Note: the PDK is modified. The flow below ran on IHP SG13G2 with a modified .lib file, in which the cells' delays, pin capacitances and power were randomly rescaled. The results are therefore not those of the original IHP SG13G2. The other PDK files (.lef, .gds, wire RC) are unchanged.

--- src/rtl/lcd_pkg.sv ---
// Shared types and constants for the HD44780 character LCD write driver.
package lcd_pkg;

  typedef enum logic [2:0] {
    ST_IDLE,
    ST_SETUP,
    ST_PULSE,
    ST_HOLD,
    ST_EXEC,
    ST_PWR_WAIT,
    ST_INIT_ISSUE
  } lcd_state_e;

  localparam int LCD_ON_BIT   = 31;
  localparam int LCD_RS_BIT   = 9;
  localparam int LCD_DATA_MSB = 7;

  localparam int INIT_LEN = 6;
  localparam logic [7:0] INIT_ROM [INIT_LEN] = '{8'h38, 8'h38, 8'h38, 8'h0C, 8'h01, 8'h06};

  // Clear display (0x01) and return home (0x02/0x03) need the long execution wait.
  function automatic logic is_clear_home(input logic rs, input logic [7:0] data);
    return !rs && (data[7:1] == 7'd0) && (data != 8'd0);
  endfunction

  function automatic int max_int(input int a, input int b);
    return (a > b) ? a : b;
  endfunction

endpackage

--- src/rtl/lcd_timer.sv ---
// Loadable down-counter; done is high while the count reads 1.
module lcd_timer #(
  parameter int         W       = 8,
  parameter logic [W-1:0] RST_VAL = '0
) (
  input  logic         i_clk,
  input  logic         i_rst_n,
  input  logic         load,
  input  logic [W-1:0] load_val,
  output logic         done
);

  logic [W-1:0] count;

  always_ff @(posedge i_clk or negedge i_rst_n) begin
    if (!i_rst_n) begin
      count <= RST_VAL;
    end else if (load) begin
      count <= load_val;
    end else if (count != '0) begin
      count <= count - 1'b1;
    end
  end

  assign done = (count == W'(1));

endmodule

--- src/rtl/lcd_ctrl.sv ---
// HD44780 write-cycle sequencer: turns LCD register stores into timed EN pulses.
// Define LCD_INIT_EN to run the power-up wait and built-in init sequence after reset.
module lcd_ctrl
  import lcd_pkg::*;
#(
  parameter int SETUP_CYC   = 4,
  parameter int PULSE_CYC   = 24,
  parameter int HOLD_CYC    = 4,
  parameter int EXEC_CYC    = 2000,
  parameter int CLEAR_CYC   = 82000,
  parameter int POWERUP_CYC = 750000
) (
  input  logic        i_clk,
  input  logic        i_rst_n,
  input  logic [31:0] i_lcd_word,
  input  logic        i_lcd_wr,
  output logic        o_lcd_on,
  output logic        o_lcd_en,
  output logic        o_lcd_rs,
  output logic        o_lcd_rw,
  output logic [7:0]  o_lcd_data,
  output logic        o_lcd_busy,
  output logic        o_lcd_drop,
  output lcd_state_e  o_state
);

  localparam int MAX_CYC = max_int(max_int(max_int(SETUP_CYC, PULSE_CYC), max_int(HOLD_CYC, EXEC_CYC)),
                                   max_int(CLEAR_CYC, POWERUP_CYC));
  localparam int CW = $clog2(MAX_CYC + 1);

`ifdef LCD_INIT_EN
  localparam lcd_state_e RST_STATE = ST_PWR_WAIT;
  localparam logic       RST_BUSY  = 1'b1;
  localparam int         TMR_RST   = POWERUP_CYC;
`else
  localparam lcd_state_e RST_STATE = ST_IDLE;
  localparam logic       RST_BUSY  = 1'b0;
  localparam int         TMR_RST   = 0;
`endif

  lcd_state_e    state;
  logic          armed;
  logic          accept;
  logic          tmr_load;
  logic [CW-1:0] tmr_val;
  logic          tmr_done;
  logic          unused_word;

`ifdef LCD_INIT_EN
  logic          init_active;
  logic [2:0]    init_idx;
`endif

  assign unused_word = ^{i_lcd_word[30:LCD_RS_BIT+1], i_lcd_word[LCD_RS_BIT-1:LCD_DATA_MSB+1]};

  // armed blocks a strobe that coincides with the first edge after reset release.
  assign accept   = armed && i_lcd_wr && (state == ST_IDLE);
  assign o_lcd_rw = 1'b0;
  assign o_state  = state;

  lcd_timer #(
    .W       (CW),
    .RST_VAL (CW'(TMR_RST))
  ) u_timer (
    .i_clk    (i_clk),
    .i_rst_n  (i_rst_n),
    .load     (tmr_load),
    .load_val (tmr_val),
    .done     (tmr_done)
  );

  // Timer reload accompanies every state entry that needs a timed stay.
  always_comb begin
    tmr_load = 1'b0;
    tmr_val  = '0;
    case (state)
      ST_IDLE: begin
        tmr_load = accept;
        tmr_val  = CW'(SETUP_CYC);
      end
`ifdef LCD_INIT_EN
      ST_INIT_ISSUE: begin
        tmr_load = 1'b1;
        tmr_val  = CW'(SETUP_CYC);
      end
`endif
      ST_SETUP: begin
        tmr_load = tmr_done;
        tmr_val  = CW'(PULSE_CYC);
      end
      ST_PULSE: begin
        tmr_load = tmr_done;
        tmr_val  = CW'(HOLD_CYC);
      end
      ST_HOLD: begin
        tmr_load = tmr_done;
        tmr_val  = is_clear_home(o_lcd_rs, o_lcd_data) ? CW'(CLEAR_CYC) : CW'(EXEC_CYC);
      end
      default: ;
    endcase
  end

  always_ff @(posedge i_clk or negedge i_rst_n) begin
    if (!i_rst_n) begin
      state      <= RST_STATE;
      armed      <= 1'b0;
      o_lcd_on   <= 1'b0;
      o_lcd_en   <= 1'b0;
      o_lcd_rs   <= 1'b0;
      o_lcd_data <= 8'h00;
      o_lcd_busy <= RST_BUSY;
      o_lcd_drop <= 1'b0;
`ifdef LCD_INIT_EN
      init_active <= 1'b1;
      init_idx    <= 3'd0;
`endif
    end else begin
      armed <= 1'b1;
      if (armed && i_lcd_wr) begin
        o_lcd_on <= i_lcd_word[LCD_ON_BIT];
        if (state != ST_IDLE) o_lcd_drop <= 1'b1;
      end
      case (state)
        ST_IDLE: begin
          if (accept) begin
            o_lcd_rs   <= i_lcd_word[LCD_RS_BIT];
            o_lcd_data <= i_lcd_word[LCD_DATA_MSB:0];
            o_lcd_drop <= 1'b0;
            o_lcd_busy <= 1'b1;
            state      <= ST_SETUP;
          end
        end
        ST_SETUP: begin
          if (tmr_done) begin
            o_lcd_en <= 1'b1;
            state    <= ST_PULSE;
          end
        end
        ST_PULSE: begin
          if (tmr_done) begin
            o_lcd_en <= 1'b0;
            state    <= ST_HOLD;
          end
        end
        ST_HOLD: begin
          if (tmr_done) state <= ST_EXEC;
        end
        ST_EXEC: begin
          if (tmr_done) begin
`ifdef LCD_INIT_EN
            if (init_active && (init_idx != 3'(INIT_LEN - 1))) begin
              init_idx <= init_idx + 3'd1;
              state    <= ST_INIT_ISSUE;
            end else begin
              init_active <= 1'b0;
              o_lcd_busy  <= 1'b0;
              state       <= ST_IDLE;
            end
`else
            o_lcd_busy <= 1'b0;
            state      <= ST_IDLE;
`endif
          end
        end
`ifdef LCD_INIT_EN
        ST_PWR_WAIT: begin
          if (tmr_done) state <= ST_INIT_ISSUE;
        end
        ST_INIT_ISSUE: begin
          o_lcd_rs   <= 1'b0;
          o_lcd_data <= INIT_ROM[init_idx];
          state      <= ST_SETUP;
        end
`endif
        default: state <= ST_IDLE;
      endcase
    end
  end

endmodule

--- config.mk ---
export PLATFORM = ihp-sg13g2
export DESIGN_NAME = lcd_ctrl
export DESIGN_NICKNAME = d
export VERILOG_FILES = /design/src/rtl/lcd_pkg.sv /design/src/rtl/lcd_timer.sv /design/src/rtl/lcd_ctrl.sv
export SDC_FILE = /design/constraint.sdc
export NUM_CORES = 1
export LEC_CHECK = 0
export ABC_AREA = 1
export BUFFER_PORTS_ARGS = -buffer_cell sg13g2_buf_2
export CORE_UTILIZATION = 56
export CTS_CLUSTER_SIZE = 8
export DETAILED_ROUTE_END_ITERATION = 6
export LIB_FILES = /design/modified/sg13g2_stdcell_typ_1p20V_25C.lib
export PLACE_DENSITY = 0.85
export SYNTH_ARGS = -nofsm -noshare
export SYNTH_HDL_FRONTEND = slang
export SYNTH_SLANG_ARGS = --single-unit
--- constraint.sdc ---
create_clock -name i_clk -period 1.2 [get_ports i_clk]
set_input_delay 0.12 -clock i_clk [delete_from_list [all_inputs] [get_ports i_clk]]
set_output_delay 0.12 -clock i_clk [all_outputs]
set_load 0.1 [all_outputs]
--- ihp-sg13g2_excerpts/config.mk ---
# Excerpt of ihp-sg13g2/config.mk
# The design's config.mk overrides what is set with ?=.
export DONT_USE_CELLS += \
sg13g2_lgcp_1 \
sg13g2_sighold \
sg13g2_slgcp_1 \
sg13g2_dfrbp_2
export IO_PLACER_V ?= Metal2
export IO_PLACER_H ?= Metal3
export MIN_ROUTING_LAYER    ?= Metal2
export MAX_ROUTING_LAYER    ?= Metal5
--- ihp-sg13g2_excerpts/tech.lef ---
# Excerpt of ihp-sg13g2/lef/sg13g2_tech.lef
LAYER Metal1
  TYPE ROUTING ;
  DIRECTION HORIZONTAL ;
  PITCH 0.42 ;
  WIDTH 0.16 ;
END Metal1
LAYER Metal2
  TYPE ROUTING ;
  DIRECTION VERTICAL ;
  PITCH 0.48 ;
  WIDTH 0.20 ;
END Metal2
LAYER Metal3
  TYPE ROUTING ;
  DIRECTION HORIZONTAL ;
  PITCH 0.42 ;
  WIDTH 0.20 ;
END Metal3
LAYER Metal4
  TYPE ROUTING ;
  DIRECTION VERTICAL ;
  PITCH 0.48 ;
  WIDTH 0.20 ;
END Metal4
LAYER Metal5
  TYPE ROUTING ;
  DIRECTION HORIZONTAL ;
  PITCH 0.42 ;
  WIDTH 0.20 ;
END Metal5
# Excerpt of ihp-sg13g2/lef/sg13g2_stdcell.lef
SITE CoreSite
  CLASS CORE ;
  SIZE 0.48 BY 3.78 ;
END CoreSite
--- ihp-sg13g2_excerpts/setRC.tcl ---
# Excerpt of ihp-sg13g2/setRC.tcl
# Resistance in kohm and capacitance in pF, per um of wire. Final timing uses extracted values instead.
set_layer_rc -layer Metal2 -resistance 2.53519E-03 -capacitance 1.69121E-04
set_layer_rc -layer Metal3 -resistance 1.54329E-03 -capacitance 1.82832E-04
set_layer_rc -layer Metal4 -resistance 6.31424E-04 -capacitance 1.66454E-04
set_layer_rc -layer Metal5 -resistance 6.84051E-04 -capacitance 8.57431E-05
set_wire_rc -signal -resistance 2.07259E-03 -capacitance 1.73072E-04
set_wire_rc -clock -resistance 2.48603E-03 -capacitance 1.44812E-04
--- ihp-sg13g2_excerpts/modified/cells.lib ---
/* Modified .lib (not the original IHP SG13G2 values) */
/* An excerpt, not the whole library; the values are the modified ones that the flow read. Cells:
   for some kinds of gate, the type with the most instances after synthesis (run 1). It also covers
   part of the worst setup path after layout (run 1). Some of that path's arcs have their delay
   table, with only the index points near the path's slews and loads. The other tables are samples,
   cut to their first index points. Everything else is left out. */
/* /design/modified/sg13g2_stdcell_typ_1p20V_25C.lib (modified) */
library (sg13g2_stdcell_typ_1p20V_25C) {
  delay_model : table_lookup;
  capacitive_load_unit (1,pf);
  leakage_power_unit : "1pW";
  time_unit : "1ns";
  voltage_unit : "1V";
  nom_voltage : 1.2;
  power_lut_template (POWER_7x7ds1) {
    variable_1 : input_transition_time;
    variable_2 : total_output_net_capacitance;
  }
  lu_table_template (TIMING_DELAY_7x7ds1) {
    variable_1 : input_net_transition;
    variable_2 : total_output_net_capacitance;
  }
  power_lut_template (passive_POWER_7x1ds1) {
    variable_1 : input_transition_time;
  }
  cell (sg13g2_a21oi_1) {
    area : 9.072;
    cell_leakage_power : 92.7264;
    pin (Y) {
      direction : "output";
      function : "!((A1*A2)+B1)";
      max_capacitance : 0.3;
    }
    pin (A1) {
      direction : "input";
      capacitance : 0.00268239;
    }
    pin (A2) {
      direction : "input";
      capacitance : 0.00271405;
    }
    pin (B1) {
      direction : "input";
      capacitance : 0.00256168;
    }
  }
  cell (sg13g2_a21oi_2) {
    area : 14.5152;
    pin (Y) {
      direction : "output";
      function : "!((A1*A2)+B1)";
      max_capacitance : 0.6;
      timing () {
        related_pin : "A1";
        timing_sense : negative_unate;
        timing_type : combinational;
        cell_fall (TIMING_DELAY_7x7ds1) {
          index_1 ("0.0186, 0.0966");
          index_2 ("0.001, 0.0468, 0.078");
          values ( \
            "0.0234614, 0.0868589, 0.128586", \
            "0.0414205, 0.114179, 0.156206" \
          );
        }
      }
    }
    pin (A1) {
      direction : "input";
      capacitance : 0.00517361;
    }
    pin (A2) {
      direction : "input";
      capacitance : 0.00541145;
    }
    pin (B1) {
      direction : "input";
      capacitance : 0.0050197;
    }
  }
  cell (sg13g2_and2_1) {
    area : 9.072;
    cell_leakage_power : 122.473;
    pin (X) {
      direction : "output";
      function : "(A*B)";
      max_capacitance : 0.3;
      timing () {
        related_pin : "A";
        timing_sense : positive_unate;
        timing_type : combinational;
        cell_rise (TIMING_DELAY_7x7ds1) {
          index_1 ("0.0186, 0.0966");
          index_2 ("0.001, 0.0234");
          values ( \
            "0.0358006, 0.0729443", \
            "0.0531831, 0.0908523" \
          );
        }
      }
    }
    pin (A) {
      direction : "input";
      capacitance : 0.00190692;
    }
    pin (B) {
      direction : "input";
      capacitance : 0.00190209;
    }
  }
  cell (sg13g2_buf_1) {
    area : 7.2576;
    cell_leakage_power : 120.246;
    pin (X) {
      direction : "output";
      function : "A";
      max_capacitance : 0.3;
      timing () {
        related_pin : "A";
        timing_sense : positive_unate;
        timing_type : combinational;
        cell_fall (TIMING_DELAY_7x7ds1) {
          index_1 ("0.0186, 0.0966, 0.174");
          index_2 ("0.0234, 0.039");
          values ( \
            "0.084155, 0.111364", \
            "0.110866, 0.138126", \
            "0.127502, 0.154847" \
          );
        }
      }
    }
    pin (A) {
      direction : "input";
      capacitance : 0.00158437;
    }
  }
  cell (sg13g2_dfrbpq_1) {
    area : 48.9888;
    cell_leakage_power : 428.833;
    pin (Q) {
      direction : "output";
      function : "IQ";
      max_capacitance : 0.3;
      timing () {
        related_pin : "CLK";
        timing_sense : non_unate;
        timing_type : rising_edge;
        cell_fall (TIMING_DELAY_7x7ds1) {
          index_1 ("0.0186, 0.0966");
          index_2 ("0.001, 0.0234");
          values ( \
            "0.132685, 0.179841", \
            "0.165029, 0.212294" \
          );
        }
      }
    }
    pin (CLK) {
      direction : "input";
      capacitance : 0.00227114;
      internal_power () {
        rise_power (passive_POWER_7x1ds1) {
          index_1 ("0.0186, 0.0966");
          values ( \
            "0.00972118, 0.00938124" \
          );
        }
      }
    }
    pin (D) {
      direction : "input";
      capacitance : 0.00116409;
    }
    pin (RESET_B) {
      direction : "input";
      capacitance : 0.00417106;
    }
    ff (IQ,IQN) {
      clear : "RESET_B'";
      clocked_on : "CLK";
      next_state : "D";
    }
  }
  cell (sg13g2_inv_1) {
    area : 5.4432;
    cell_leakage_power : 74.3438;
    pin (Y) {
      direction : "output";
      function : "!(A)";
      max_capacitance : 0.3;
      timing () {
        related_pin : "A";
        timing_sense : negative_unate;
        timing_type : combinational;
        cell_fall (TIMING_DELAY_7x7ds1) {
          index_1 ("0.0186, 0.0966");
          index_2 ("0.001, 0.0234");
          values ( \
            "0.0171001, 0.0620475", \
            "0.0341284, 0.101351" \
          );
        }
      }
    }
    pin (A) {
      direction : "input";
      capacitance : 0.00220794;
    }
  }
  cell (sg13g2_mux2_1) {
    area : 18.144;
    cell_leakage_power : 155.194;
    pin (X) {
      direction : "output";
      function : "(!S*A0)+(S*A1)";
      max_capacitance : 0.3;
      timing () {
        related_pin : "A0";
        timing_sense : positive_unate;
        timing_type : combinational;
        cell_rise (TIMING_DELAY_7x7ds1) {
          index_1 ("0.0186, 0.0966, 0.174");
          index_2 ("0.001, 0.0234");
          values ( \
            "0.0458799, 0.0868911", \
            "0.0665036, 0.107708", \
            "0.0805379, 0.122261" \
          );
        }
      }
    }
    pin (A0) {
      direction : "input";
      capacitance : 0.00208541;
    }
    pin (A1) {
      direction : "input";
      capacitance : 0.00216346;
    }
    pin (S) {
      direction : "input";
      capacitance : 0.00378773;
    }
  }
  cell (sg13g2_nand2_1) {
    area : 7.2576;
    cell_leakage_power : 87.7452;
    pin (Y) {
      direction : "output";
      function : "!(A*B)";
      max_capacitance : 0.3;
      timing () {
        related_pin : "A";
        timing_sense : negative_unate;
        timing_type : combinational;
        cell_fall (TIMING_DELAY_7x7ds1) {
          index_1 ("0.0186, 0.0966");
          index_2 ("0.001, 0.0234");
          values ( \
            "0.0256269, 0.105521", \
            "0.0449915, 0.140759" \
          );
        }
      }
      internal_power () {
        related_pin : "B";
        rise_power (POWER_7x7ds1) {
          index_1 ("0.0186, 0.0966");
          index_2 ("0.001, 0.0234");
          values ( \
            "0.00107416, 0.00115541", \
            "0.000990158, 0.00108045" \
          );
        }
      }
    }
    pin (A) {
      direction : "input";
      capacitance : 0.00251076;
    }
    pin (B) {
      direction : "input";
      capacitance : 0.00259096;
    }
  }
  cell (sg13g2_nor2_1) {
    area : 7.2576;
    cell_leakage_power : 77.9481;
    pin (Y) {
      direction : "output";
      function : "!(A+B)";
      max_capacitance : 0.3;
      internal_power () {
        related_pin : "B";
        rise_power (POWER_7x7ds1) {
          index_1 ("0.0186, 0.0966");
          index_2 ("0.001, 0.0234, 0.039");
          values ( \
            "0.00130969, 0.00155465, 0.00155612", \
            "0.00126078, 0.00140614, 0.00142697" \
          );
        }
      }
    }
    pin (A) {
      direction : "input";
      capacitance : 0.00200685;
    }
    pin (B) {
      direction : "input";
      capacitance : 0.00192658;
    }
  }
  cell (sg13g2_nor2_2) {
    area : 10.8864;
    pin (Y) {
      direction : "output";
      function : "!(A+B)";
      max_capacitance : 0.3;
      timing () {
        related_pin : "B";
        timing_sense : negative_unate;
        timing_type : combinational;
        cell_rise (TIMING_DELAY_7x7ds1) {
          index_1 ("0.0186, 0.0966, 0.174");
          index_2 ("0.001, 0.0234");
          values ( \
            "0.0239169, 0.0764742", \
            "0.0397204, 0.102596", \
            "0.0478524, 0.124442" \
          );
        }
      }
    }
    pin (A) {
      direction : "input";
      capacitance : 0.00383019;
    }
    pin (B) {
      direction : "input";
      capacitance : 0.00369885;
    }
  }
  cell (sg13g2_o21ai_1) {
    area : 9.072;
    cell_leakage_power : 146.902;
    pin (Y) {
      direction : "output";
      function : "!((A1+A2)*B1)";
      max_capacitance : 0.3;
      timing () {
        related_pin : "A1";
        timing_sense : negative_unate;
        timing_type : combinational;
        cell_rise (TIMING_DELAY_7x7ds1) {
          index_1 ("0.0186, 0.0966, 0.174");
          index_2 ("0.001, 0.0234, 0.039");
          values ( \
            "0.0401049, 0.134176, 0.19859", \
            "0.057209, 0.153619, 0.218203", \
            "0.0683304, 0.170259, 0.235079" \
          );
        }
      }
    }
    pin (A1) {
      direction : "input";
      capacitance : 0.00246123;
    }
    pin (A2) {
      direction : "input";
      capacitance : 0.00243864;
    }
    pin (B1) {
      direction : "input";
      capacitance : 0.00234303;
    }
  }
  cell (sg13g2_tiehi) {
    area : 7.2576;
    cell_leakage_power : 47.6142;
    pin (L_HI) {
      direction : "output";
      function : "1";
    }
  }
  cell (sg13g2_xnor2_1) {
    area : 14.5152;
    cell_leakage_power : 268.778;
    pin (Y) {
      direction : "output";
      function : "!(A^B)";
      max_capacitance : 0.3;
      timing () {
        related_pin : "A";
        timing_sense : non_unate;
        timing_type : combinational;
        cell_rise (TIMING_DELAY_7x7ds1) {
          index_1 ("0.0186, 0.0966, 0.174");
          index_2 ("0.001, 0.0234, 0.039");
          values ( \
            "0.0473246, 0.162181, 0.240422", \
            "0.0712859, 0.190167, 0.268725", \
            "0.0861711, 0.214339, 0.293575" \
          );
        }
      }
    }
    pin (A) {
      direction : "input";
      capacitance : 0.00382282;
    }
    pin (B) {
      direction : "input";
      capacitance : 0.00346005;
    }
  }
}
The following results are with the modified .lib, not the original.
======== The excerpt's cells in the synthesized netlist (run 1) ========
instances and area
  cell type                      number  area (um^2)
  dfrbpq_1                       37      1,812.6
  nand2_1                        27      196.0
  nor2_1                         26      188.7
  inv_1                          26      141.5
  a21oi_1                        18      163.3
  o21ai_1                        14      127.0
  mux2_1                         9       163.3
  nor2_2                         5       54.4
  and2_1                         5       45.4
  xnor2_1                        4       58.1
  a21oi_2                        2       29.0
  buf_1                          2       14.5
  tiehi                          1       7.3
  types not in the excerpt (14)  33      337.5
  all cells                      209     3,338.5

======== Slew, load and delay along the final worst setup path (run 1) ========
Extracted parasitics: loads include the wires, and delays are computed at the effective capacitance, not at the whole load.
launch
  path type ............................... register -> register
  launch clock arrival .................... 0.1594 ns
arc by arc
  cell type  arc       edges         wire delay to the input (ns)  slew at the input (ns)  load capacitance (pF)  cell delay (ns)
  dfrbpq_1   CLK -> Q  rise -> fall  0.0000                        0.0291                  0.0107                 0.1575
  nor2_2     B -> Y    fall -> rise  0.0001                        0.0357                  0.0128                 0.0562
  nand2_1    A -> Y    rise -> fall  0.0002                        0.0542                  0.0064                 0.0554
  nor2_1     A -> Y    fall -> rise  0.0000                        0.0444                  0.0126                 0.0916
  inv_1      A -> Y    rise -> fall  0.0001                        0.0920                  0.0156                 0.0759
  nor2_2     A -> Y    fall -> rise  0.0002                        0.0590                  0.0128                 0.0682
  a21oi_2    A1 -> Y   rise -> fall  0.0001                        0.0564                  0.0371                 0.0853
  buf_1      A -> X    fall -> fall  0.0003                        0.0825                  0.0256                 0.1096
  nand2_1    A -> Y    fall -> rise  0.0004                        0.0668                  0.0313                 0.1152
  nor2_1     A -> Y    rise -> fall  0.0003                        0.1169                  0.0040                 0.0506
end of the path
  data arrival time ....................... 1.0268 ns
  data required time ...................... 1.2585 ns
  setup slack ............................. 0.2317 ns

The following results are with the modified .lib, not the original.
==> metrics.txt, run 1 <==
post-CTS resize count 0; Setup TNS 0 ns; power per cell area 1112 nW/um^2; Max IR drop VDD 25.94 mV; most frequent standard cell in the layout excluding fill and tap cells dfrbpq_1; Ant. Diodes 0; htree depth 3; insertion delay to the later sink of the worst-skew pair ~0.17 ns; Die ar. 12590 sq um; number of nets at the end of the flow 289; global-route usage over all layers 6.718%; die outline width 112.2 microns; number of endpoints with negative hold slack in the final report 0; Final Hold Slack between 0.08 and 0.09 ns; wire length on Metal4 155 microns; Warnings, synthesis 1; number of remaining DRC errors 0; synthesized netlist net count roughly 240; unrepaired setup endpoints after global routing no; sinks on the clock net 37; count of state elements after synthesis 37; Detailed Routing Iterations Pass 1 4; WP data arrival 1.03 ns; final number of max-transition violations 0; Area Growth Syn to Fin 13.32%; switching share of power 40.93%; antenna violations before repair 0; number of hold buffers added after CTS 0; leakage power summed over all cells 0.1243 uW; number of violations of the max-capacitance limit 0; routed vias/inst 5.737; number of global-route vias before repair 1509; pin count of the biggest net entering global routing 9; Slew HR 91.79%; worst-path maximum fanout 8; register share of total power around 51%; actual transition at the worst max-transition pin between 0.2 and 0.25 ns; gp weighted congestion 0.4765; simple-gate share of the synthesized area approximately a quarter; worst-case clock skew approximately 0.0086 ns; top sig layer Metal4; clk buf depth 2; average routed wire per standard cell 21.93 microns; post-synthesis sequential area ratio between 50% and 60%; synthesized area 3338 sq um; mux contribution to synthesized area 4.891%; XOR/XNOR Fraction of Synth Area 2.174%; average cell area after synthesis 15.97 sq um; total via count after detailed routing 1463; worst reg-to-reg path cell count 9; fillers 304; CP Data Required Time 1.26 ns; Metal2 WL 3.329 mm; type of the worst setup path reg2reg; wire length after detailed routing 5.593 mm; main combinational cell family by area after synthesis simple AND/OR/NAND/NOR gates; Initial Utilization 57.50%; Final Cycle Share 80.69%; kind of end point of the critical path flop; Iteration-0 DRC Markers between 80 and 90; wire length of the first global-routing pass 9.000 mm; count of cell types in the netlist 27; startpoint types flop; number of port buffers 28; f_max 1033 MHz; clock tree from TritonCTS done; DP Wirelength about 4.3 mm; run status complete, no violations; die height 112.2 microns; clock input transition at the sequential cells of the worst setup and hold paths 0.04 ns; cell count after placement 243; design internal power 2485 uW; Logic pwr share 39.0%; final global-route overflow total 0; fraction of layout instances using a drive strength above 1 20.00%; Metal3 routed WL 2.108 mm; non-filler instance count after layout roughly 260; setup violators final 0; total number of placement rows 20; tap cells 0; clock buffers created by TritonCTS 9; max-fanout violation count 0; Top-Level Pins 52; Hold Crit Class in2reg; clock network fraction of total power 9.6%; Worst Setup Slack, final 0.2317 ns; compound-cell area share of the yosys netlist about a tenth; number of buffers inserted to repair setup after CTS 0; Core ar. 5806 sq um; sw power 1722 uW; most frequent cells in the layout 37 x dfrbpq_1, 29 x inv_1, 29 x buf_2; library cell used as clock root buffer buf_4; gate count of the mapped netlist 209; Worst Hold Path Cells 2; Detail Route Antenna Nets 0; worst slack at placement 0.2640 ns; Tmin final 0.9683 ns
-- power groups by stage --
| stage | combinational, uW | clock, uW | sequential [uW] |
|---|---|---|---|
| after floorplan | 561 | 0 | 2880 |
| after global placement | 1590 | 0 | 2160 |
| after detailed placement | 1630 | 0 | 2170 |
| after CTS | 1640 | 411 | 2160 |
| after global routing | 1770 | 463 | 2200 |
| final | 1640 | 403 | 2160 |
-- registers in the layout (all words and copies together), names as in the netlist --
signal	count
u_timer.count	20
o_lcd_data	8
o_state	3
armed	1
o_lcd_busy	1
o_lcd_drop	1
o_lcd_en	1
o_lcd_on	1
o_lcd_rs	1
-- cell usage after synthesis --
| library cell | number | area (sq um) |
|---|---|---|
| inv_1 | 26 | 141.5 |
| nand2_1 | 27 | 196.0 |
| and3_1 | 1 | 12.70 |
| and2_1 | 5 | 45.36 |
| nand3_1 | 4 | 36.29 |
| nor2_2 | 5 | 54.43 |
| a21oi_2 | 2 | 29.03 |
| nand3b_1 | 1 | 12.70 |
| nor2_1 | 26 | 188.7 |
| inv_2 | 1 | 7.258 |
| buf_2 | 1 | 9.072 |
| buf_1 | 2 | 14.52 |
| nor3_2 | 3 | 48.99 |
| a21oi_1 | 18 | 163.3 |
| nand4_1 | 1 | 10.89 |
| nand2b_1 | 2 | 18.14 |
| tiehi | 1 | 7.258 |
| xnor2_1 | 4 | 58.06 |
| o21ai_1 | 14 | 127.0 |
| dfrbpq_1 | 37 | 1813 |
| nor2b_1 | 5 | 45.36 |
| nor4_1 | 1 | 10.89 |
| nand2_2 | 2 | 21.77 |
| nor3_1 | 9 | 81.65 |
| mux2_1 | 9 | 163.3 |
| xor2_1 | 1 | 14.52 |
| tielo | 1 | 7.258 |
-- through the flow --
step | utilization [%] | cell area, sq um | total power, uW
2_1_floorplan | - | 3339 | 3445
3_3_place_gp | 62.63 | 3636 | 3752
3_5_place_dp | 62.63 | 3636 | 3807
4_1_cts | 65.16 | 3783 | 4217
5_1_grt | 65.16 | 3783 | 4436
6_report | 65.16 | 3783 | 4206
-- critical path, cell delays in order (launching register included) --
cell and delay, ns:
dfrbpq_1 0.16, nor2_2 0.06, nand2_1 0.06, nor2_1 0.09
inv_1 0.08, nor2_2 0.07, a21oi_2 0.09, buf_1 0.11
nand2_1 0.12, nor2_1 0.05
-- routing by layer --
metal | global-route usage (%) | up-vias
Metal1 | - | 786
Metal2 | 19.19 | 646
Metal3 | 8.993 | 31
Metal5 | 0 | -
Metal4 | 0 | 0
-- cell type report --
cell class / count / area, sq um / share of cell area, %
Inverter: 27 / 148.8 / 3.933
Clock inverter: 3 / 16.33 / 0.4317
Tie cell: 2 / 14.52 / 0.3837
Multi-Input combinational cell: 140 / 1339 / 35.40
Timing Repair Buffer: 37 / 321.1 / 8.489
Clock buffer: 9 / 130.6 / 3.453
Sequential cell: 37 / 1813 / 47.91
-- final timing paths --
check	start	to	slack [ns]
max reg2reg	u_timer.count[9]	u_timer.count[18]	0.23
max in group asynchronous	i_rst_n	u_timer.count[7]	0.73
min	i_lcd_word[9]	o_lcd_rs	0.08
min reg2reg	u_timer.count[19]	u_timer.count[19]	0.22
max	u_timer.count[9]	u_timer.count[18]	0.23
min in group asynchronous	i_rst_n	u_timer.count[12]	0.15
-- cells by family after synthesis --
family,count (synthesis)
AO/OA/AOI/OAI,34
XOR/XNOR,5
buffers and inverters,30
flip-flops,37
multiplexers,9
other,2
AND/OR/NAND/NOR,92
Power figures use the tool's default switching activity.
==> run 2: changes to the inputs <==
--- a/config.mk
+++ b/config.mk
@@ -7,11 +7,11 @@
 export LEC_CHECK = 0
 export ABC_AREA = 1
 export BUFFER_PORTS_ARGS = -buffer_cell sg13g2_buf_2
-export CORE_UTILIZATION = 56
+export CORE_UTILIZATION = 48
 export CTS_CLUSTER_SIZE = 8
 export DETAILED_ROUTE_END_ITERATION = 6
 export LIB_FILES = /design/modified/sg13g2_stdcell_typ_1p20V_25C.lib
-export PLACE_DENSITY = 0.85
+export PLACE_DENSITY = 0.77
 export SYNTH_ARGS = -nofsm -noshare
 export SYNTH_HDL_FRONTEND = slang
 export SYNTH_SLANG_ARGS = --single-unit
==> constraint.sdc (replaced) <==
create_clock -name i_clk -period 0.8 [get_ports i_clk]
set_input_delay 0.08 -clock i_clk [delete_from_list [all_inputs] [get_ports i_clk]]
set_output_delay 0.08 -clock i_clk [all_outputs]
set_load 0.1 [all_outputs]
The following results are with the modified .lib, not the original.
==> metrics.txt, run 2 (synthesized netlist as in run 1, its figures left out) <==
run status complete, no violations (unchanged); Setup TNS 0 ns (unchanged); Most Used Layer, Global Route Metal2 (unchanged); total via count after detailed routing 1661 (was 1463); Top-Level Pins 52 (unchanged); Tmin final 0.7806 ns (was 0.9683 ns); Metal3 routed WL 2.417 mm (was 2.108 mm); average routed wire per standard cell 20.42 microns (was 21.93 microns); Worst path max stage delay 0.15 ns (was 0.16 ns); final global-route overflow total 0 (unchanged); power per cell area 1560 nW/um^2 (was 1112 nW/um^2); type of the worst setup path reg2reg (unchanged); library cell used as clock root buffer buf_4 (unchanged); number of endpoints with negative hold slack in the final report 0 (unchanged); global-route usage over all layers 6.400% (was 6.718%); cell count after placement 282 (was 243); startpoint types flop (unchanged); wire length after detailed routing 6.168 mm (was 5.593 mm); setup violators final 0 (unchanged); finished layout cell area 4215 sq um (was 3783 sq um); most frequent cells in the layout 51 x buf_1, 33 x buf_2, 30 x dfrbpq_1 (was 37 x dfrbpq_1, 29 x inv_1, 29 x buf_2); worst-case clock skew 0.005329 ns (was 0.008614 ns); sinks on the clock net 37 (unchanged); tap cells 0 (unchanged); htree depth 3 (unchanged); gp weighted congestion 0.4869 (was 0.4765); Core ar. 6592 sq um (was 5806 sq um); Max IR drop VDD 10.67 mV (was 25.94 mV); wire length of the first global-routing pass 10.04 mm (was 9.000 mm); max reg flops 20 (unchanged); fillers 350 (was 304); pin count of the biggest net entering global routing 9 (unchanged); worst r2r src u_timer.count[16] (was u_timer.count[9]); number of hold buffers added after CTS 0 (unchanged); Critical Path Start u_timer.count[16] (was u_timer.count[9]); number of global-route vias before repair 1691 (was 1509); Ant. Diodes 0 (unchanged); worst slack at placement -0.02251 ns (was 0.2640 ns); worst-path maximum fanout 4 (was 8); Final Cycle Share 97.57% (was 80.69%); Logic pwr share 40.8% (was 39.0%); register with the most flip-flops u_timer.count (unchanged); max-fanout violation count 0 (unchanged); clock buffers created by TritonCTS 9 (unchanged); slowest library cell on the worst path dfrbpq_1 (unchanged); CP Data Required Time 0.85 ns (was 1.26 ns); number of port buffers 28 (unchanged); non-filler instance count after layout 302 (was 255); clock network fraction of total power 9.6% (about the same); Die ar. 14020 sq um (was 12590 sq um); leakage power summed over all cells 0.1465 uW (was 0.1243 uW); cell area after placement 3926 sq um (was 3636 sq um); Area Growth Syn to Fin 26.25% (was 13.32%); cells traversed along the worst timing path nor2_1 -> nand2_2 -> nor2_2 -> nand2_2 -> nor2_2 -> a21oi_2 -> nor2_2 -> nand2_2 -> a21oi_1 (was nor2_2 -> nand2_1 -> nor2_1 -> inv_1 -> nor2_2 -> a21oi_2 -> buf_1 -> nand2_1 -> nor2_1); final number of max-transition violations 0 (unchanged); die outline width 118.4 microns (was 112.2 microns); WP data arrival 0.83 ns (was 1.03 ns); Detail Route Antenna Nets 0 (unchanged); unrepaired setup endpoints after global routing yes (was no); insertion delay to the later sink of the worst-skew pair 0.16 ns (was 0.17 ns); fraction of layout instances using a drive strength above 1 27.15% (was 20.00%); Detailed Routing Iterations Pass 1 4 (unchanged); global-route track usage on Metal2 17.58% (was 19.19%); antenna violations before repair 0 (unchanged); most frequent standard cell in the layout excluding fill and tap cells buf_1 (was dfrbpq_1); number of remaining DRC errors 0 (unchanged); Iteration-0 DRC Markers 66 (was 82); Metal3 capacity usage during global routing 9.091% (was 8.993%); Final Hold Slack 0.04222 ns (was 0.08468 ns); f_max 1281 MHz (was 1033 MHz); number of violations of the max-capacitance limit 0 (unchanged); number of nets at the end of the flow 332 (was 289); worst hold start i_lcd_word[1] (was i_lcd_word[9]); routed vias/inst 5.500 (was 5.737); Hold Crit Class in2reg (unchanged); Initial Utilization 50.65% (was 57.50%); Slew HR 93.08% (was 91.79%); sw power 2684 uW (was 1722 uW); Worst Setup Slack, final 0.01941 ns (was 0.2317 ns); die height 118.4 microns (was 112.2 microns); kind of end point of the critical path flop (unchanged); design internal power 3889 uW (was 2485 uW); actual transition at the worst max-transition pin 0.1736 ns (was 0.2060 ns); Metal4 Resource Use GR 0% (unchanged); clock tree from TritonCTS done (unchanged); total number of placement rows 21 (was 20); register share of total power 49.6% (was 51.4%); clk buf depth 2 (unchanged); wire length on Metal4 147 microns (was 155 microns); DP Wirelength 4.653 mm (was 4.298 mm); clock input transition at the sequential cells of the worst setup and hold paths 0.03 ns (was 0.04 ns); Metal2 WL 3.603 mm (was 3.329 mm); switching share of power 40.83% (was 40.93%)
-- run 2: final timing paths --
kind                            depth (start not counted)  slack [ns]           endpoint
worst max-delay path                                    9        0.02   u_timer.count[7]
worst min-delay path                                    3        0.04      o_lcd_data[1]
worst max register to register                          9        0.02   u_timer.count[7]
min in group asynchronous                               2        0.18  u_timer.count[12]
max in group asynchronous                               2        0.51   u_timer.count[8]
worst min register to register                          2        0.22  u_timer.count[19]
-- run 2: power groups by stage --
stage,registers [uW],logic (uW),clock network (uW)
finish,3260,2680,632
detailed placement,3250,2570,0
global route,3320,2930,740
floorplan,4330,842,0
global placement,3230,2510,0
CTS,3230,2590,659
-- run 2: area by class of cell --
cell class	instances	area (sq um)	share of cell area, %
Inverter	27	152.4	3.616
Clock buffer	13	159.7	3.788
Tie cell	2	14.52	0.3444
Clock inverter	3	16.33	0.3874
Multi-Input combinational cell	140	1406	33.36
Timing Repair Buffer	80	640.5	15.20
Sequential cell	37	1825	43.31
-- run 2: worst max-delay path, delay by kind of cell, from the launching register on --
kind	cells	cell delay [ns]
flip-flops	1	0.15
AND/OR/NAND/NOR	7	0.42
AO/OA/AOI/OAI	2	0.11
-- run 2: through the flow --
| stage | total power, uW | util [%] |
|---|---|---|
| after detailed placement | 5816 | 59.57 |
| after floorplan | 5175 | - |
| after global routing | 6993 | 63.94 |
| after CTS | 6485 | 62.37 |
| after global placement | 5740 | 59.57 |
| final | 6574 | 63.94 |
-- run 2: layer usage --
metal,vias up,part of all wire (%)
Metal1,883,-
Metal2,731,58
Metal3,47,39
Metal4,0,2.4
Metal5,-,0
-- run 2: what timing repair did --
item	in CTS	in global routing
setup buffers	0	4
pin swaps	0	7
gates cloned	0	0
endpoints found under the setup margin	15	22
gates resized for setup	3	23
==> run 3: changes to the inputs <==
--- a/config.mk
+++ b/config.mk
@@ -5,7 +5,6 @@
 export SDC_FILE = /design/constraint.sdc
 export NUM_CORES = 1
 export LEC_CHECK = 0
-export ABC_AREA = 1
 export BUFFER_PORTS_ARGS = -buffer_cell sg13g2_buf_2
 export CORE_UTILIZATION = 48
 export CTS_CLUSTER_SIZE = 8
The following results are with the modified .lib, not the original.
==> metrics.txt, run 3 <==
average cell area after synthesis 18.87 sq um (was 15.97 sq um); Worst Hold Path Cells 2 (was 3); Tmin final 0.8946 ns (was 0.7806 ns); max-fanout violation count 0 (unchanged); antenna violations before repair 0 (unchanged); final number of max-transition violations 0 (unchanged); largest cells by area after synthesis dfrbpq_1 55%, mux2_1 5.5%, o21ai_1 3.8% (was dfrbpq_1 54%, nand2_1 5.9%, nor2_1 5.7%); DP Wirelength 4.684 mm (was 4.653 mm); most frequent standard cell in the layout excluding fill and tap cells buf_1 (unchanged); worst-case clock skew 0.006380 ns (was 0.005329 ns); Ant. Diodes 0 (unchanged); Area Growth Syn to Fin 34.64% (was 26.25%); total via count after detailed routing 1698 (was 1661); number of remaining DRC errors 0 (unchanged); Core ar. 6554 sq um (was 6592 sq um); clock input transition at the sequential cells of the worst setup and hold paths 0.03 ns (about the same); startpoint types flop (unchanged); clock buffers created by TritonCTS 9 (unchanged); Warnings, synthesis 1 (unchanged); wire length after detailed routing 6.623 mm (was 6.168 mm); Top-Level Pins 52 (unchanged); Max IR drop VDD 5.314 mV (was 10.67 mV); combined area of the multi-input logic cells 1519 sq um (was 1406 sq um); final global-route overflow total 0 (unchanged); Die ar. 13960 sq um (was 14020 sq um); type of the worst setup path reg2reg (unchanged); count of state elements after synthesis 37 (unchanged); Iteration-0 DRC Markers 91 (was 66); most frequent cells in the layout 67 x buf_1, 43 x buf_2, 32 x dfrbpq_1 (was 51 x buf_1, 33 x buf_2, 30 x dfrbpq_1); worst reg-to-reg path cell count 8 (was 9); largest area contributor in the netlist dfrbpq_1 (unchanged); cell area after placement 3984 sq um (was 3926 sq um); finished layout cell area 4471 sq um (was 4215 sq um); most numerous cell in the Yosys netlist dfrbpq_1 (unchanged); number of nets at the end of the flow 326 (was 332); leading post-synthesis cells by instance count 37 x dfrbpq_1, 14 x o21ai_1, 12 x a21oi_1, 12 x nor2_1 (was 37 x dfrbpq_1, 27 x nand2_1, 26 x inv_1, 26 x nor2_1, 18 x a21oi_1); routed vias/inst 5.736 (was 5.500); wire length of the first global-routing pass 10.44 mm (was 10.04 mm); count of cell types in the netlist 33 (was 27); average routed wire per standard cell 22.38 microns (was 20.42 microns); Setup TNS -1.230 ns (was 0 ns); insertion delay to the later sink of the worst-skew pair 0.16 ns (about the same); actual transition at the worst max-transition pin 0.1707 ns (was 0.1736 ns); global-route usage over all layers 6.851% (was 6.400%); post-route core utilization 68.22% (was 63.94%); Worst Setup Slack, final -0.09456 ns (was 0.01941 ns); tap cells 0 (unchanged); fillers 295 (was 350); pin count of the biggest net entering global routing 9 (unchanged); most frequently used flop master after synthesis dfrbpq_1 (unchanged); Final Hold Slack 0.05021 ns (was 0.04222 ns); Sequential Area 1822 sq um (was 1825 sq um); register with the most flip-flops u_timer.count (unchanged); htree depth 3 (unchanged); sinks on the clock net 37 (unchanged); power per cell area 636.0 nW/um^2 (was 1560 nW/um^2); worst-path maximum fanout 4 (unchanged); number of global-route vias before repair 1747 (was 1691); Power, Total 2843 uW (was 6574 uW); clock tree from TritonCTS done (unchanged); number of violations of the max-capacitance limit 0 (unchanged); WP data arrival 0.95 ns (was 0.83 ns); gate count of the mapped netlist 176 (was 209); die outline width 118.2 microns (was 118.4 microns); failing checks setup timing; max reg flops 20 (unchanged); kind of end point of the critical path flop (unchanged); top-area cell type share of the netlist area 54.59% (was 54.29%); library cell used as clock root buffer buf_4 (unchanged); Initial Utilization 50.66% (was 50.65%); synthesized netlist net count 211 (was 244); Detailed Routing Iterations Pass 1 4 (unchanged); leakage power summed over all cells 0.1429 uW (was 0.1465 uW); f_max 1118 MHz (was 1281 MHz); number of hold buffers added after CTS 0 (unchanged); run status finished, violations left (was complete, no violations); Slew HR 93.19% (was 93.08%); total number of placement rows 21 (unchanged); Final Cycle Share 111.8% (was 97.57%); synthesized area 3320 sq um (was 3338 sq um); clk buf depth 2 (unchanged); setup violators final 20 (was 0); fraction of layout instances using a drive strength above 1 30.41% (was 27.15%); gp weighted congestion 0.5253 (was 0.4869); CP Data Required Time 0.86 ns (was 0.85 ns); Hold Crit Class in2reg (unchanged); Detail Route Antenna Nets 0 (unchanged); die height 118.2 microns (was 118.4 microns); unrepaired setup endpoints after global routing yes (unchanged); number of port buffers 28 (unchanged); post-synthesis sequential area ratio 54.59% (was 54.29%); number of endpoints with negative hold slack in the final report 0 (unchanged)
-- run 3: final timing paths --
kind,startpoint,end,slack [ns]
min in group asynchronous,i_rst_n,u_timer.count[13],0.11
max reg2reg,u_timer.count[2],u_timer.count[11],-0.09
min reg2reg,u_timer.count[19],u_timer.count[19],0.22
max,u_timer.count[2],u_timer.count[11],-0.09
min,i_lcd_word[0],o_lcd_data[0],0.05
max in group asynchronous,i_rst_n,u_timer.count[2],0.45
-- run 3: through the flow --
stage | instances | setup slack [ns]
after global placement | 257 | -0.05398
final | 296 | -0.09456
after detailed placement | 257 | -0.08150
after CTS | 288 | -0.07405
after global routing | 296 | -0.1589
after floorplan | 176 | -0.01877
-- run 3: cells by family (layout without fill, tap and decap cells) --
family                 after synthesis  in the layout  synth area share, %
AND/OR/NAND/NOR                     72             72                22.62
flip-flops                          37             37                54.59
AO/OA/AOI/OAI                       35             35                10.49
XOR/XNOR                            10             10                4.372
multiplexers                        10             10                5.465
buffers and inverters               10            130                2.022
other                                2              2               0.4372
-- run 3: final cells by class --
class | count | share of cell area (%)
Multi-Input combinational cell | 127 | 33.97
Sequential cell | 37 | 40.75
Clock inverter | 3 | 0.3653
Clock buffer | 13 | 3.571
Timing Repair Buffer | 109 | 20.33
Inverter | 5 | 0.6899
Tie cell | 2 | 0.3247
-- run 3: worst max-delay path, stage by stage (launching register included) --
cell      delay, ns
dfrbpq_1       0.15
buf_1          0.05
or4_1          0.16
nor4_2         0.11
buf_1          0.08
nand3_1        0.09
buf_1          0.07
buf_1          0.05
a21oi_2        0.03
-- run 3: timing repair --
action,CTS,global route
pin swaps,14,13
endpoints found under the setup margin,23,32
resized for setup,11,21
cloned,0,0
setup buffers,16,11
-- run 3: per-layer routing --
metal   GRT usage, %  wire, microns  vias to the layer above
Metal1             -              -                      888
Metal3         10.68           2836                       47
Metal4        0.5126            299                        0
Metal5             0              0                        -
Metal2         17.09           3488                      763
-- run 3: report_power, final --
part | internal [uW] | switching, uW | total [uW]
clock | 250 | 386 | 636
sequential | 2120 | 2.68 | 2130
combinational | 15.9 | 63.8 | 79.8
total | 2390 | 453 | 2840
